[src/rtl/uart_pkg.sv]
// uart_pkg: shared transmitter state encoding and baud divisor helper
package uart_pkg;
  typedef enum logic [1:0] {IDLE, START, DATA, STOP} tx_state_t;
  function automatic int calc_div(input int clock, input int baud);
    return clock / baud;
  endfunction
endpackage

[src/rtl/uart_tx_fifo_if.sv]
// uart_tx_fifo_if: byte stream handshake into the transmit FIFO
interface uart_tx_fifo_if;
  logic [7:0] in_data;
  logic       in_valid;
  logic       in_ready;
  modport master (output in_data, output in_valid, input in_ready);
  modport slave (input in_data, input in_valid, output in_ready);
endinterface

[src/rtl/sync_fifo.sv]
// sync_fifo: single-clock FIFO with occupancy count and show-ahead read data
module sync_fifo #(
  parameter int WIDTH = 8,
  parameter int DEPTH = 16
) (
  input  logic                     clk,
  input  logic                     rst,
  input  logic                     push,
  input  logic                     pop,
  input  logic [WIDTH-1:0]         din,
  output logic [WIDTH-1:0]         dout,
  output logic                     full,
  output logic                     empty,
  output logic [$clog2(DEPTH):0]   count
);
  localparam int AW = $clog2(DEPTH);
  logic [WIDTH-1:0] r_mem [DEPTH];
  logic [AW-1:0]    r_wptr, r_rptr;
  logic [AW:0]      r_count;
  logic             w_wr, w_rd;
  assign full  = r_count == (AW+1)'(DEPTH);
  assign empty = r_count == '0;
  assign count = r_count;
  assign dout  = r_mem[r_rptr];
  assign w_wr  = push && !full;
  assign w_rd  = pop && !empty;
  always_ff @(posedge clk)
    if (w_wr) r_mem[r_wptr] <= din;
  always_ff @(posedge clk) begin
    if (!rst) begin
      r_wptr  <= '0;
      r_rptr  <= '0;
      r_count <= '0;
    end else begin
      r_wptr  <= w_wr ? r_wptr + AW'(1) : r_wptr;
      r_rptr  <= w_rd ? r_rptr + AW'(1) : r_rptr;
      r_count <= r_count + (AW+1)'(w_wr) - (AW+1)'(w_rd);
    end
  end
endmodule

[src/rtl/uart_tx_fifo.sv]
// uart_tx_fifo: 8N1 UART transmitter fed from a byte FIFO
module uart_tx_fifo
  import uart_pkg::*;
#(
  parameter int CLOCK = 50000000,
  parameter int BAUD  = 9600,
  parameter int DEPTH = 16
) (
  input  logic                   clk,
  input  logic                   rst,
  uart_tx_fifo_if.slave          s,
  output logic                   tx,
  output logic                   busy,
  output logic [$clog2(DEPTH):0] count
);
  localparam int DIV = calc_div(CLOCK, BAUD);
  localparam int CW  = $clog2(DIV);
  tx_state_t     r_state, w_next;
  logic [CW-1:0] r_baud;
  logic [2:0]    r_bit;
  logic [7:0]    r_shift;
  logic          r_tx, r_busy;
  logic          w_full, w_empty, w_push, w_pop, w_tick;
  logic [7:0]    w_dout;
  assign s.in_ready = !w_full;
  assign w_push     = s.in_valid && !w_full;
  assign w_tick     = r_baud == CW'(DIV - 1);
  assign tx         = r_tx;
  assign busy       = r_busy;
  sync_fifo #(.WIDTH(8), .DEPTH(DEPTH)) u_fifo (
    .clk   (clk),
    .rst   (rst),
    .push  (w_push),
    .pop   (w_pop),
    .din   (s.in_data),
    .dout  (w_dout),
    .full  (w_full),
    .empty (w_empty),
    .count (count)
  );
  always_ff @(posedge clk)
    r_state <= !rst ? IDLE : w_next;
  // STOP hands straight to START when another byte is waiting
  always_comb begin
    w_next = r_state;
    w_pop  = 1'b0;
    case (r_state)
      IDLE:  begin
        w_next = w_empty ? IDLE : START;
        w_pop  = !w_empty;
      end
      START: w_next = w_tick ? DATA : START;
      DATA:  w_next = (w_tick && r_bit == 3'd7) ? STOP : DATA;
      STOP:  begin
        w_next = !w_tick ? STOP : w_empty ? IDLE : START;
        w_pop  = w_tick && !w_empty;
      end
    endcase
  end
  // tx and busy are registered from the current state, so they trail it by one clock
  always_ff @(posedge clk) begin
    if (!rst) begin
      r_baud  <= '0;
      r_bit   <= '0;
      r_shift <= '0;
      r_tx    <= 1'b1;
      r_busy  <= 1'b0;
    end else begin
      r_baud  <= (w_pop || w_tick) ? '0 : r_baud + CW'(1);
      r_bit   <= r_state != DATA ? '0 : r_bit + 3'(w_tick);
      r_shift <= w_pop ? w_dout : (r_state == DATA && w_tick) ? r_shift >> 1 : r_shift;
      r_tx    <= r_state == START ? 1'b0 : r_state == DATA ? r_shift[0] : 1'b1;
      r_busy  <= r_state != IDLE || !w_empty;
    end
  end
endmodule
[src/flat_wrapper.sv]
// flat-port wrapper written by rule: the top's interface ports become plain ports
module uart_tx_fifo_flat import uart_pkg::*;
#(
  parameter int CLOCK = 50000000,
  parameter int BAUD  = 9600,
  parameter int DEPTH = 16
)
  (clk, rst, tx, busy, count, s_in_data, s_in_valid, s_in_ready);
  uart_tx_fifo_if s_i ();
  input  logic clk;
  input  logic rst;
  output logic tx;
  output logic busy;
  output logic [$clog2(DEPTH):0] count;
  input wire logic [$bits(s_i.in_data)-1:0] s_in_data;
  input wire logic [$bits(s_i.in_valid)-1:0] s_in_valid;
  output wire logic [$bits(s_i.in_ready)-1:0] s_in_ready;
  assign s_i.in_data = s_in_data;
  assign s_i.in_valid = s_in_valid;
  assign s_in_ready = s_i.in_ready;
  uart_tx_fifo #(.CLOCK(CLOCK), .BAUD(BAUD), .DEPTH(DEPTH)) u_core (.clk(clk), .rst(rst), .s(s_i), .tx(tx), .busy(busy), .count(count));
endmodule
[config.mk]
export PLATFORM = asap7
export DESIGN_NAME = uart_tx_fifo_flat
export DESIGN_NICKNAME = d
export VERILOG_FILES = /design/src/rtl/uart_pkg.sv /design/src/rtl/uart_tx_fifo_if.sv /design/src/rtl/sync_fifo.sv /design/src/rtl/uart_tx_fifo.sv /design/src/flat_wrapper.sv
export SDC_FILE = /design/constraint.sdc
export NUM_CORES = 1
export LEC_CHECK = 0
export BUFFER_PORTS_ARGS = -buffer_cell BUFx3_ASAP7_75t_R
export CAP_MARGIN = 20
export CORE_MARGIN = 1
export CORE_UTILIZATION = 56
export CORNER = WC
export DETAILED_ROUTE_END_ITERATION = 12
export GPL_TIMING_DRIVEN = 0
export HOLD_SLACK_MARGIN = 3.0
export PLACE_DENSITY = 0.83
export SLEW_MARGIN = 20
export SYNTH_ARGS = -nofsm -noshare
export SYNTH_HDL_FRONTEND = slang
export SYNTH_SLANG_ARGS = --single-unit
[constraint.sdc]
# times in ps, capacitances in fF
create_clock -name clk -period 560 [get_ports clk]
set_clock_uncertainty 10 [all_clocks]
set_input_delay 56 -clock clk [delete_from_list [all_inputs] [get_ports clk]]
set_output_delay 56 -clock clk [all_outputs]
set_load 1 [all_outputs]
# [Yosys cells after proc, flatten, opt, wreduce, memory -nomap -nowiden]
# Memories as Yosys holds them, arrays and structs flattened. A register that Yosys moved wholly into a read port is not among the register bits.
# Cells that the tools add are included.
[totals] reg_bits=41 mem_bits_rw=128 in_bits=11 out_inout_bits=8 wordCells=54 n_memories=1
[mem_list] memory="u_core.u_fifo.r_mem" words=16 word_bits=8 rd=1 rd_clocked_by_memory_dff=1 write_ports=1 line="sync_fifo.sv:17" rtl="logic [WIDTH-1:0] r_mem [DEPTH];"
[classes] n_addsub=6 eq_ne=7 n_mux=14 n_bitwise=1 n_reduce_logical=16
[ops] cell="$mux 8" count=2
[ops] cell="$add 13x1->13 const B" count=1
[ops] cell="$eq 13x13->1 const B" count=1
[ops] cell="$add 4x1->4 const B" count=2
[ops] cell="$mux 4" count=2
[ops] cell="$pmux 2 s4" count=1
[ops] cell="$logic_and 1x1->1" count=6
[ops] cell="$mux 1" count=6
[ops] cell="$add 5x1->5" count=1
[ops] cell="$eq 5x5->1 const B" count=1
[ops] cell="$logic_not 5->1" count=1
[ops] cell="$sub 5x1->5" count=1
[ops] cell="$eq 2x2->1 const B" count=2
[ops] cell="$mux 2" count=2
[ops] cell="$reduce_bool 2->1" count=2
[ops] cell="$reduce_or 2->1" count=2
[ops] cell="$add 3x1->3" count=1
[ops] cell="$eq 3x3->1 const B" count=1
[ops] cell="$eq 2x1->1 const B" count=1
[ops] cell="$logic_not 1->1" count=2
[ops] cell="$logic_not 2->1" count=1
[ops] cell="$logic_or 1x1->1" count=2
[ops] cell="$ne 2x2->1 const B" count=1
[ops] cell="$pmux 1 s2" count=1
[ops] cell="$not 1->1" count=1

# [Logic depth before layout (Yosys ltp)]
# Gate-level depths: netlist (run 1).
[logic_depth] ltp_word=7 mapped_depth=13 depth_no_buf=11

# [Modules after synthesis]
# Synthesis (run 1) repeated with hierarchy kept, for this count alone.
[hier_totals] cells_unflattened=1024 area_unflattened_um2=126.569
[by_module_without_submodules] mod="sync_fifo" instances=1 cells_each=835 area_each_um2=101.623 seq_area_each_um2=42.282
[by_module_without_submodules] mod="uart_tx_fifo" instances=1 cells_each=189 area_each_um2=24.946 seq_area_each_um2=8.165

# [Worst setup path before layout (run 1)]
# OpenSTA, ideal clock, no wires.
[synth_timing] kind="register -> register" from="register u_core.r_baud[0]" to="register u_core.u_fifo.r_count[3], in the netlist u_core.u_fifo.count[3]" setup_time_ps=28.3 arrival_time_ps=612.5 t_required_ps=521.7 path_slack_ps=-90.8 path_stages_with_launch=14 path_buffers=2 synth_period_minus_slack_ps=650.8 cell_sequence="DFFHQNx1 > OR3x1 > OR4x1 > OR2x2 > BUFx6f > AO21x2 > BUFx6f > AND2x2 > OAI21x1 > FAx1 > INVx1 > AO21x1 > AND3x1 > OA21x2"
[synth_via] elab_chain_cells=5
[synth_lines] element="start, declared" line="uart_tx_fifo.sv:19" rtl="logic [CW-1:0] r_baud;"
[synth_lines] element="start signal, assigned" line="uart_tx_fifo.sv:69" rtl="r_baud <= (w_pop || w_tick) ? '0 : r_baud + CW'(1);"
[synth_lines] element="$eq 13x13->1" line="uart_tx_fifo.sv:27" rtl="assign w_tick = r_baud == CW'(DIV - 1);"
[synth_lines] element="$logic_and 1x1->1" line="uart_tx_fifo.sv:56" rtl="w_pop = w_tick && !w_empty;"
[synth_lines] element="$pmux 1 s2" line="uart_tx_fifo.sv:47" rtl="case (r_state)"
[synth_lines] element="$logic_and 1x1->1" line="sync_fifo.sv:26" rtl="assign w_rd = pop && !empty;"
[synth_lines] element="$sub 5x1->5" line="sync_fifo.sv:37" rtl="r_count <= r_count + (AW+1)'(w_wr) - (AW+1)'(w_rd);"
[synth_lines] element="end signal, assigned" line="sync_fifo.sv:37"
[synth_lines] element="end, declared" line="sync_fifo.sv:19" rtl="logic [AW:0] r_count;"
# No other way between the ends.
# A chain may end at the register's enable or synchronous reset.

# [Final worst setup path (run 1)]
[layout_timing] from="register u_core.r_baud[1]" to="register u_core.u_fifo.r_count[3], in the netlist u_core.u_fifo.count[3]"
# The elaborated chain is that of the path after synthesis.

==> results of run 1 <==
==> worst paths after layout <==
path,cells after the start,end,slack (ps)
worst max register to register,11,u_core.u_fifo.count[3],-13
worst min-delay path,4,u_core.r_shift[0],8
worst min register to register,2,u_core.u_fifo.r_mem[12][3],86
worst max-delay path,11,u_core.u_fifo.count[3],-13
==> state kept, by name (all words and copies together), names as in the netlist, 2 cells and up, named ones only <==
| signal | count |
|---|---|
| u_core.u_fifo.r_mem | 128 |
| u_core.r_baud | 13 |
| u_core.r_shift | 8 |
| u_core.u_fifo.count | 5 |
| u_core.u_fifo.r_rptr | 4 |
| u_core.u_fifo.r_wptr | 4 |
| u_core.r_bit | 3 |
| u_core.r_state | 2 |
==> report_power, final <==
part           internal (W)  switching, W  leakage [nW]  total, W
clock network      0.000125      0.000112          98.1  0.000237
logic              0.000200      0.000172           925  0.000373
registers          0.000391     0.0000367           536  0.000428
==> layer usage <==
layer / vias up / share of wire [%] / routed length [um]
M1: 3175 / - / -
M2: 4429 / 36 / 857
M3: 445 / 52 / 1240
M4: 40 / 11 / 258
M5: 3 / 1.1 / 26
M6: 0 / 0.13 / 3
M7: - / 0 / 0
==> critical path, delay by kind of cell, from the launching register on <==
kind	cells	cell delay (ps)
AOI/OAI and AO/OA	4	106
adders and majority gates	1	58
buffers and inverters	1	47
DFF	1	84
and+or+nand+nor	5	245
==> repair_timing <==
| action | 4_1_cts | 5_1_grt |
|---|---|---|
| endpoints found under the hold margin | 59 | 0 |
| hold buffers | 18 | 0 |
| gates resized for setup | 1 | 0 |
| setup endpoints to repair | 4 | 3 |
| pin swaps | 8 | 6 |
| setup buffers | 14 | 5 |
==> final cells by class <==
| class | instances | share of cell area (%) |
|---|---|---|
| Inverter | 73 | 2.48 |
| Clock buffer | 22 | 3.15 |
| Sequential cell | 173 | 39.0 |
| Buffer | 68 | 3.94 |
| Timing Repair Buffer | 55 | 3.32 |
| Clock inverter | 10 | 1.06 |
| Multi-Input combinational cell | 592 | 44.7 |
| Tap cell | 106 | 2.39 |
==> per-stage QoR <==
step / utilization (%) / setup TNS [ps] / hold WS, ps
after CTS: 62.8 / -64.5 / 6.48
final: 63.0 / -25.7 / 7.71
after global routing: 63.0 / -86.3 / 4.64
after global placement: 59.1 / -393 / 85.7
after floorplan: - / -254 / 58.7
after detailed placement: 59.1 / -409 / 86.7
==> placed cells by master (no fill, tap or decap) <==
master,count
INVx5,3
INVx1,72
OR5x1,5
OR2x2,6
BUFx2,94
NOR2x2,2
DFFHQNx1,173
BUFx4,1
AO22x1,6
AOI211x1,2
NAND2x1,80
AO32x1,3
AOI221x1,13
BUFx3,30
XNOR2x2,9
BUFx10,18
AND3x1,31
FAx1,1
OR3x1,29
AND4x1,7
OA21x2,31
INVx2,1
CKINVDCx6p67,2
OA211x2,39
OR2x6,1
AND2x4,1
NOR2x1,106
OAI21x1,6
OR4x1,4
AO21x2,2
OA22x2,6
BUFx4f,2
XOR2x2,2
AND5x2,1
AOI21x1,5
AND3x2,1
INVx3,5
AO21x1,142
AND2x2,51
==> cell families (layout without fill, tap and decap cells) <==
family                   after synthesis  in the layout  synth area share (%)
flip-flops                           173            173                  43.2
AO/OA/AOI/OAI                        255            255                  22.8
XOR/XNOR                              11             11                  1.51
AND/OR/NAND/NOR                      325            325                  24.9
buffers and inverters                143            228                  7.37
adder cells (fa/ha/maj)                1              1                 0.175
==> run metrics, run 1 <==
critical path data required time=655 ps; crit path capture type=register; Total GRT Usage=11.0%; first-pass GRT wire length=3670 um; largest fanout on the critical path=4; Fill cells=1020; Final Max Slew Viols=0; DP HPWL=1660 um; Critical path origin=u_core.r_baud[1]; Lkg Pwr=1560 nW; clock sink count=173; max_cap viols=0; Power Dens Cells=8020 nW/um^2; peak supply drop=3.27 mV; largest net degree at the start of global routing=17; register area share after synthesis=43.2%; M3 usage=23.7%; Multi-input gate area=57.8 um^2; count of final hold-check violations=0; Post-Place Setup Slack=-128 ps; Die ar.=270 um^2; top post-synthesis cells by area=DFFHQNx1, AO21x1, NOR2x1, NAND2x1, AND2x2; crit path time final=573 ps; H-tree Lvls=4; GR Overflow Total=0; Mapped Cells=908; crit share post-route=102%; Die Y=16.4 um; clock slew at reported path FFs=26 ps; Nets=992; Synth cell types=32; hold_sp=rst; CP peak stage delay=84 ps; DR vias=8092; post-place instance area=121 um^2; CTS Root Buffer Type=BUFx4; most frequent cells after synthesis=DFFHQNx1, AO21x1, NOR2x1; Clock Path Buffers=2; Clock Latency Late Sink=129 ps; Post-Syn Area=117 um^2; status=complete, but fails checks; ANT nets after route=0; Synth area leader=DFFHQNx1; slowest CP cell=DFFHQNx1; Rows=53; DRC errors left=0; Initial Utilization=56.8%; worst slew pin tran=121 ps; worst setup margin=-13.0 ps; CP arrival=668 ps; critical setup path kind=register to register; DP Cell Count=1032; Yosys warning count=1; slew margin rel.=62.1%; Die W=16.4 um; Mean Syn Cell Area=0.129 um^2; diode count=0; total power=0.00104 W; cell area after layout=129 um^2; fraction of layout cells with a size suffix above 1=31.0%; CTS buffer count=17; Port Buffer Count=18; most common cell in the netlist=DFFHQNx1; GP Congestion=0.591; setup repair after global routing missed its margin=true; Core Region=206 um^2; Ports=19; crit path launch type=register; worst hold-check path type=input pin to register; M4 GRT Util=2.84%; Reg2Reg Launch Point=u_core.r_baud[1]; Final setup viols=3; WL final=2390 um; CTS tree=built; area share of the largest cell type after synthesis=43.2%; area growth from synthesis to layout=10.9%; Via density=7.36; GR Util M2=24.9%; Seq cells post-synth=173; worst-path cell chain=OR3x1, OR4x1, OR2x6, AOI21x1, AND2x2, OAI21x1, FAx1, BUFx3, AO21x1, AND3x1, OA21x2; f_max=1.75 GHz; Top Usage Layer GRT=M2; Primary FF master, synth=DFFHQNx1; Reg area=50.4 um^2; First DRT Iteration DRCs=172; Final Non-Filler Cells=1099; average wire per standard cell=2.17 um; Synth async-reset ratio=0%; number of global-route vias before repair=7147; failing checks=setup timing; Post-Syn Nets=920; DR pass1 iterations=4
No activity file was read; power rests on OpenSTA's default activity.
==> run 2, diff against run 1 <==
CTS_BUF_LIST = BUFx16f_ASAP7_75t_R   (was default)
==> run 2 against run 1 <==
  * The run still ends with setup timing unresolved
  * Total power grew 6.0%
  * Clock power grew 25%
  * Via count decreased by 2.1%
  * Sequential power hardly changed
  * Global-route usage decreased by 0.064 points
  * Final cell count is 1.5% lower
==> run metrics, run 2 (synthesized netlist as in run 1, its figures left out) <==
failing checks=setup timing (unchanged); part of the power in the clock network=26.9% (was 22.8%); DRC errors left=0 (unchanged); hold_buf cts=0 (was 18); Core Region=206 um^2 (unchanged); Ports=19 (unchanged); DR vias=7924 (was 8092); worst hold-check path type=input pin to register (unchanged); Buf+Inv Stages, Crit Path=1 (unchanged); CTS Root Buffer Type=BUFx16f (was BUFx4); area growth from synthesis to layout=11.3% (was 10.9%); crit share post-route=102% (about the same); setup repair after global routing missed its margin=true (unchanged); Reg power frac=39.1% (was 41.3%); First DRT Iteration DRCs=194 (was 172); post-place instance area=121 um^2 (unchanged); CP arrival=625 ps (was 668 ps); Power Dens Cells=8470 nW/um^2 (was 8020 nW/um^2); Total GRT Usage=10.9% (was 11.0%); Initial Utilization=56.8% (unchanged); GR Overflow Total=0 (unchanged); average wire per standard cell=2.19 um (was 2.17 um); Psw=0.000334 W (was 0.000321 W); crit path capture type=register (unchanged); ANT nets after route=0 (unchanged); CTS tree=built (unchanged); first-pass GRT wire length=3640 um (was 3670 um); Lkg Pwr=1580 nW (was 1560 nW); Nets=976 (was 992); Logic pwr share=34.0% (was 35.9%); Fin Setup TNS=-26.7 ps (was -25.7 ps); Largest register FFs=128 (unchanged); Clock Path Buffers=2 (unchanged); diode count=0 (unchanged); Die Y=16.4 um (unchanged); Largest Register=u_core.u_fifo.r_mem (unchanged); Port Buffer Count=18 (unchanged); CTS buffer count=17 (unchanged); DP HPWL=1660 um (unchanged); slowest CP cell=DFFHQNx1 (unchanged); H-tree Lvls=4 (unchanged); slew margin rel.=62.3% (was 62.1%); cell area after layout=130 um^2 (was 129 um^2); Via density=7.32 (was 7.36); count of final hold-check violations=0 (unchanged); number of global-route vias before repair=7079 (was 7147); Final Max Slew Viols=0 (unchanged); GP Congestion=0.591 (unchanged); worst-path cell chain=OR3x1, OR4x1, OR2x6, AOI21x1, AND2x2, OAI21x1, FAx1, BUFx3, AO21x1, AND3x1, OA21x2 (unchanged); fraction of layout cells with a size suffix above 1=29.8% (was 31.0%); Fill cells=1007 (was 1020); Die W=16.4 um (unchanged); worst setup margin=-12.8 ps (was -13.0 ps); status=complete, but fails checks (unchanged); Rows=53 (unchanged); Reg area=50.4 um^2 (unchanged); peak supply drop=4.29 mV (was 3.27 mV); Pint=0.000765 W (was 0.000716 W); Die ar.=270 um^2 (unchanged); clock slew at reported path FFs=19 ps (was 26 ps); crit path launch type=register (unchanged); largest net degree at the start of global routing=17 (unchanged); commonest non-fill, non-tap cell in the layout=DFFHQNx1 (unchanged); largest fanout on the critical path=4 (unchanged); most frequent cells in the layout=DFFHQNx1, AO21x1, NOR2x1 (unchanged); top flop regs=u_core.u_fifo.r_mem: 128 flops, u_core.r_baud: 13 flops, u_core.r_shift: 8 flops (unchanged); sw frac=30.3% (was 30.9%); WL final=2370 um (was 2390 um); Multi-input gate area=57.8 um^2 (unchanged); critical setup path kind=register to register (unchanged); Clock Latency Late Sink=85 ps (was 129 ps); f_max=1.75 GHz (about the same); max_cap viols=0 (unchanged); Final setup viols=3 (unchanged); cell family with most CP delay=simple AND/OR/NAND/NOR gates (unchanged); CP peak stage delay=82 ps (was 84 ps); critical path data required time=612 ps (was 655 ps); clock sink count=173 (unchanged); DR pass1 iterations=4 (unchanged); worst slew pin tran=121 ps (about the same); WHS=6.55 ps (was 7.71 ps); crit path time final=573 ps (about the same)
==> run 2: cell types whose count changed in the layout (fill, tap and decap cells not counted) <==
cell and change:
BUFx10 -18, BUFx16f +17, BUFx2 -17, BUFx4 -1
BUFx4f -2, INVx1 +1, INVx2 +4
==> run 2: power by group through the flow <==
| stage | logic (W) | registers (W) | clock network (W) |
|---|---|---|---|
| final | 0.000374 | 0.000430 | 0.000296 |
| after global routing | 0.000390 | 0.000433 | 0.000306 |
| after CTS | 0.000367 | 0.000431 | 0.000297 |
| after detailed placement | 0.000358 | 0.000440 | 0 |
| after global placement | 0.000355 | 0.000439 | 0 |
| after floorplan | 0.000310 | 0.000436 | 0 |
==> run 2: what timing repair did <==
item | in CTS | in global routing
setup buffers | 15 | 6
pin swaps | 8 | 6
setup endpoints to repair | 4 | 3
gates resized for setup | 1 | 0
gates cloned | 0 | 0
==> run 2: area by class of cell <==
cell class | count | share of cell area, %
Buffer | 68 | 3.93
Multi-Input combinational cell | 592 | 44.5
Clock inverter | 15 | 1.27
Clock buffer | 17 | 4.20
Inverter | 73 | 2.47
Timing Repair Buffer | 39 | 2.41
Tap cell | 106 | 2.38
Sequential cell | 173 | 38.8
==> run 2: final timing paths <==
path / startpoint / to / slack [ps] / depth (start not counted)
min: s_in_data[6] / u_core.u_fifo.r_mem[4][6] / 7 / 2
min reg2reg: u_core.u_fifo.r_rptr[3] / register / 86 / 2
max reg2reg: u_core.r_baud[0] / u_core.u_fifo.count[3] / -13 / 11
max: u_core.r_baud[0] / u_core.u_fifo.count[3] / -13 / 11
==> run 2: layer usage <==
metal	wire (um)	vias up	part of all wire [%]	global-route usage (%)
M1	-	3143	-	-
M2	852	4318	36	24.9
M3	1240	423	52	23.4
M4	246	38	10	2.44
M5	30	2	1.3	1.96
M6	0	0	0	0
M7	0	-	0	0
==> run 2: per-stage QoR <==
step                utilization [%]  total power [W]  instances  worst slack (ps)
finish                         63.2          0.00110       1083             -12.8
global route                   63.2          0.00113       1083             -36.4
CTS                            63.0          0.00109       1077             -23.4
detailed placement             59.1         0.000798       1032              -128
global placement               59.1         0.000794       1032              -124
floorplan                         -         0.000746        908             -88.2
==> run 3, diff against run 2 <==
CELL_PAD_IN_SITES_DETAIL_PLACEMENT = 2   (was default)
CELL_PAD_IN_SITES_GLOBAL_PLACEMENT = 2   (was default)
CORE_UTILIZATION = 38   (was 56)
==> run 3 against run 2 <==
  * The flow still finishes with violations (setup timing)
  * Non-clock buffer count is 7 higher
  * Sequential cell count unchanged
  * Sequential share of layout area decreased by 0.87 points
  * Core utilization fell by 19 points
  * Setup slack worse by 23 ps
  * Final cell count up 2.7%
  * Routed wire length rose by 21%
  * Global-route usage fell by 1.6 points
  * Clock-buffer cell count increased by 2
  * Total power up 4.0%
  * Worst hold slack better by 0.37 ps
  * Critical endpoint unchanged
  * Largest cell class unchanged
  * Largest power group unchanged
==> run metrics, run 3 (synthesized netlist as in run 1, its figures left out) <==
status=complete, but fails checks (unchanged); failing checks=setup timing (unchanged); crit path launch type=register (unchanged); area growth from synthesis to layout=13.8% (was 11.3%); slowest CP cell=DFFHQNx1 (unchanged); CTS Root Buffer Type=BUFx16f (unchanged); critical path data required time=612 ps (about the same); WHS=6.92 ps (was 6.55 ps); fraction of layout cells with a size suffix above 1=30.5% (was 29.8%); first-pass GRT wire length=4360 um (was 3640 um); peak supply drop=3.43 mV (was 4.29 mV); M4 wire length=166 um (was 246 um); Final Max Slew Viols=0 (unchanged); Via density=7.29 (was 7.32); Largest Register=u_core.u_fifo.r_mem (unchanged); worst setup margin=-36.1 ps (was -12.8 ps); f_max=1.68 GHz (was 1.75 GHz); Port Buffer Count=18 (unchanged); H-tree Lvls=4 (unchanged); Rows=64 (was 53); crit share post-route=106% (was 102%); Final setup viols=3 (unchanged); Die Y=19.5 um (was 16.4 um); Largest register FFs=128 (unchanged); Multi-input gate area=57.8 um^2 (about the same); DR vias=8105 (was 7924); slew margin rel.=60.0% (was 62.3%); Lkg Pwr=1610 nW (was 1580 nW); number of global-route vias before repair=7824 (was 7079); Nets=983 (was 976); Reg area=50.4 um^2 (unchanged); Total GRT Usage=9.26% (was 10.9%); DRC errors left=0 (unchanged); max_cap viols=0 (unchanged); crit path capture type=register (unchanged); First DRT Iteration DRCs=202 (was 194); Power Dens Cells=8610 nW/um^2 (was 8470 nW/um^2); GP Congestion=0.580 (was 0.591); average wire per standard cell=2.57 um (was 2.19 um); largest fanout on the critical path=4 (unchanged); Ports=19 (unchanged); CP peak stage delay=81 ps (was 82 ps); Initial Utilization=38.6% (was 56.8%); total power=0.00114 W (was 0.00110 W); Die ar.=381 um^2 (was 270 um^2); CP arrival=648 ps (was 625 ps); count of final hold-check violations=0 (unchanged); CTS buffer count=17 (unchanged); clock sink count=173 (unchanged); commonest non-fill, non-tap cell in the layout=DFFHQNx1 (unchanged); Clock Path Buffers=2 (unchanged); Core Region=302 um^2 (was 206 um^2); crit path time final=596 ps (was 573 ps); DP HPWL=2000 um (was 1660 um); most frequent cells in the layout=DFFHQNx1, AO21x1, NOR2x1 (unchanged); Die W=19.5 um (was 16.4 um); Clock Latency Late Sink=87 ps (was 85 ps); M2 wire length=1160 um (was 852 um); Fill cells=1846 (was 1007); CTS tree=built (unchanged); worst-path cell chain=OR3x1, OR4x1, OR2x6, AOI21x1, AND2x2, OAI21x1, FAx1, BUFx2, AO21x1, AND3x1, OA21x2 (was OR3x1, OR4x1, OR2x6, AOI21x1, AND2x2, OAI21x1, FAx1, BUFx3, AO21x1, AND3x1, OA21x2); top flop regs=u_core.u_fifo.r_mem: 128 flops, u_core.r_baud: 13 flops, u_core.r_shift: 8 flops (unchanged); critical setup path kind=register to register (unchanged); WL final=2860 um (was 2370 um); DR pass1 iterations=6 (was 4); worst hold-check path type=input pin to register (unchanged); largest net degree at the start of global routing=18 (was 17); M3 routed WL=1510 um (was 1240 um); diode count=0 (unchanged); worst slew pin tran=128 ps (was 121 ps); setup repair after global routing missed its margin=true (unchanged); ANT nets after route=0 (unchanged); GR Overflow Total=0 (unchanged); clock slew at reported path FFs=21 ps (was 19 ps)
==> run 3: cell types whose count changed in the layout (fill, tap and decap cells not counted) <==
cell	before	now
BUFx16f	17	19
CKINVDCx8	0	1
INVx6	0	1
AO21x2	2	3
INVx5	3	0
CKINVDCx5p33	0	2
INVx3	5	4
CKINVDCx6p67	2	4
INVx1	73	72
BUFx3	30	29
BUFx2	77	85
INVx2	5	2
AO21x1	142	141
==> run 3: critical path, delay by kind of cell, from the launching register on <==
| kind | cells | cell delay (ps) |
|---|---|---|
| flops | 1 | 81 |
| simple gates | 5 | 249 |
| fa+ha+maj | 1 | 70 |
| buf+inv | 1 | 53 |
| compound gates | 4 | 109 |
==> run 3: cell type report <==
cell class / count / area share [%]
buffer: 68 / 3.84
clock buffer: 19 / 4.59
clock inverter: 13 / 2.13
inverter: 73 / 2.41
multi-input combinational: 592 / 43.5
sequential: 173 / 38.0
tap: 128 / 2.81
timing repair buffer: 46 / 2.73
==> run 3: power by group <==
| group | switching, W | total (W) | internal (W) |
|---|---|---|---|
| clock network | 0.000137 | 0.000331 | 0.000194 |
| logic | 0.000181 | 0.000383 | 0.000201 |
| registers | 0.0000371 | 0.000430 | 0.000393 |
| total | 0.000355 | 0.00114 | 0.000788 |
==> run 3: metrics by stage <==
stage | instances | setup TNS, ps | util [%] | setup slack [ps] | cell area (um^2)
5_1_grt | 1112 | -154 | 44.0 | -61.7 | 133
3_3_place_gp | 1054 | -407 | 40.4 | -127 | 122
6_report | 1112 | -88.7 | 44.0 | -36.1 | 133
4_1_cts | 1105 | -84.4 | 43.8 | -35.8 | 132
3_5_place_dp | 1054 | -423 | 40.4 | -132 | 122
2_1_floorplan | 908 | -254 | - | -88.2 | 117
==> run 3: path summary, 6_finish.rpt <==
kind                                                 start                    endpoint  slack [ps]  cells after the start
worst max register to register            u_core.r_baud[0]      u_core.u_fifo.count[3]         -36                     11
worst max-delay path                      u_core.r_baud[0]      u_core.u_fifo.count[3]         -36                     11
worst min-delay path                          s_in_data[3]   u_core.u_fifo.r_mem[4][3]           7                      2
worst min register to register  u_core.u_fifo.r_mem[12][5]  u_core.u_fifo.r_mem[12][5]          88                      2
==> run 3: routing by layer <==
metal / vias to the layer above / track usage [%] / share of wire [%]
M1: 3157 / - / -
M4: 30 / 1.82 / 5.8
M5: 2 / 1.62 / 1.1
M7: - / 0 / 0
M3: 284 / 20.2 / 53
M6: 0 / 0 / 0.035
M2: 4632 / 20.9 / 40
==> run 3: timing repair <==
action / 4_1_cts / 5_1_grt
hold buffers: 6 / 0
setup buffers: 15 / 7
pin swaps: 9 / 7
gates cloned: 0 / 0
endpoints found under the setup margin: 4 / 3
endpoints found under the hold margin: 17 / 0
resized for setup: 1 / 1
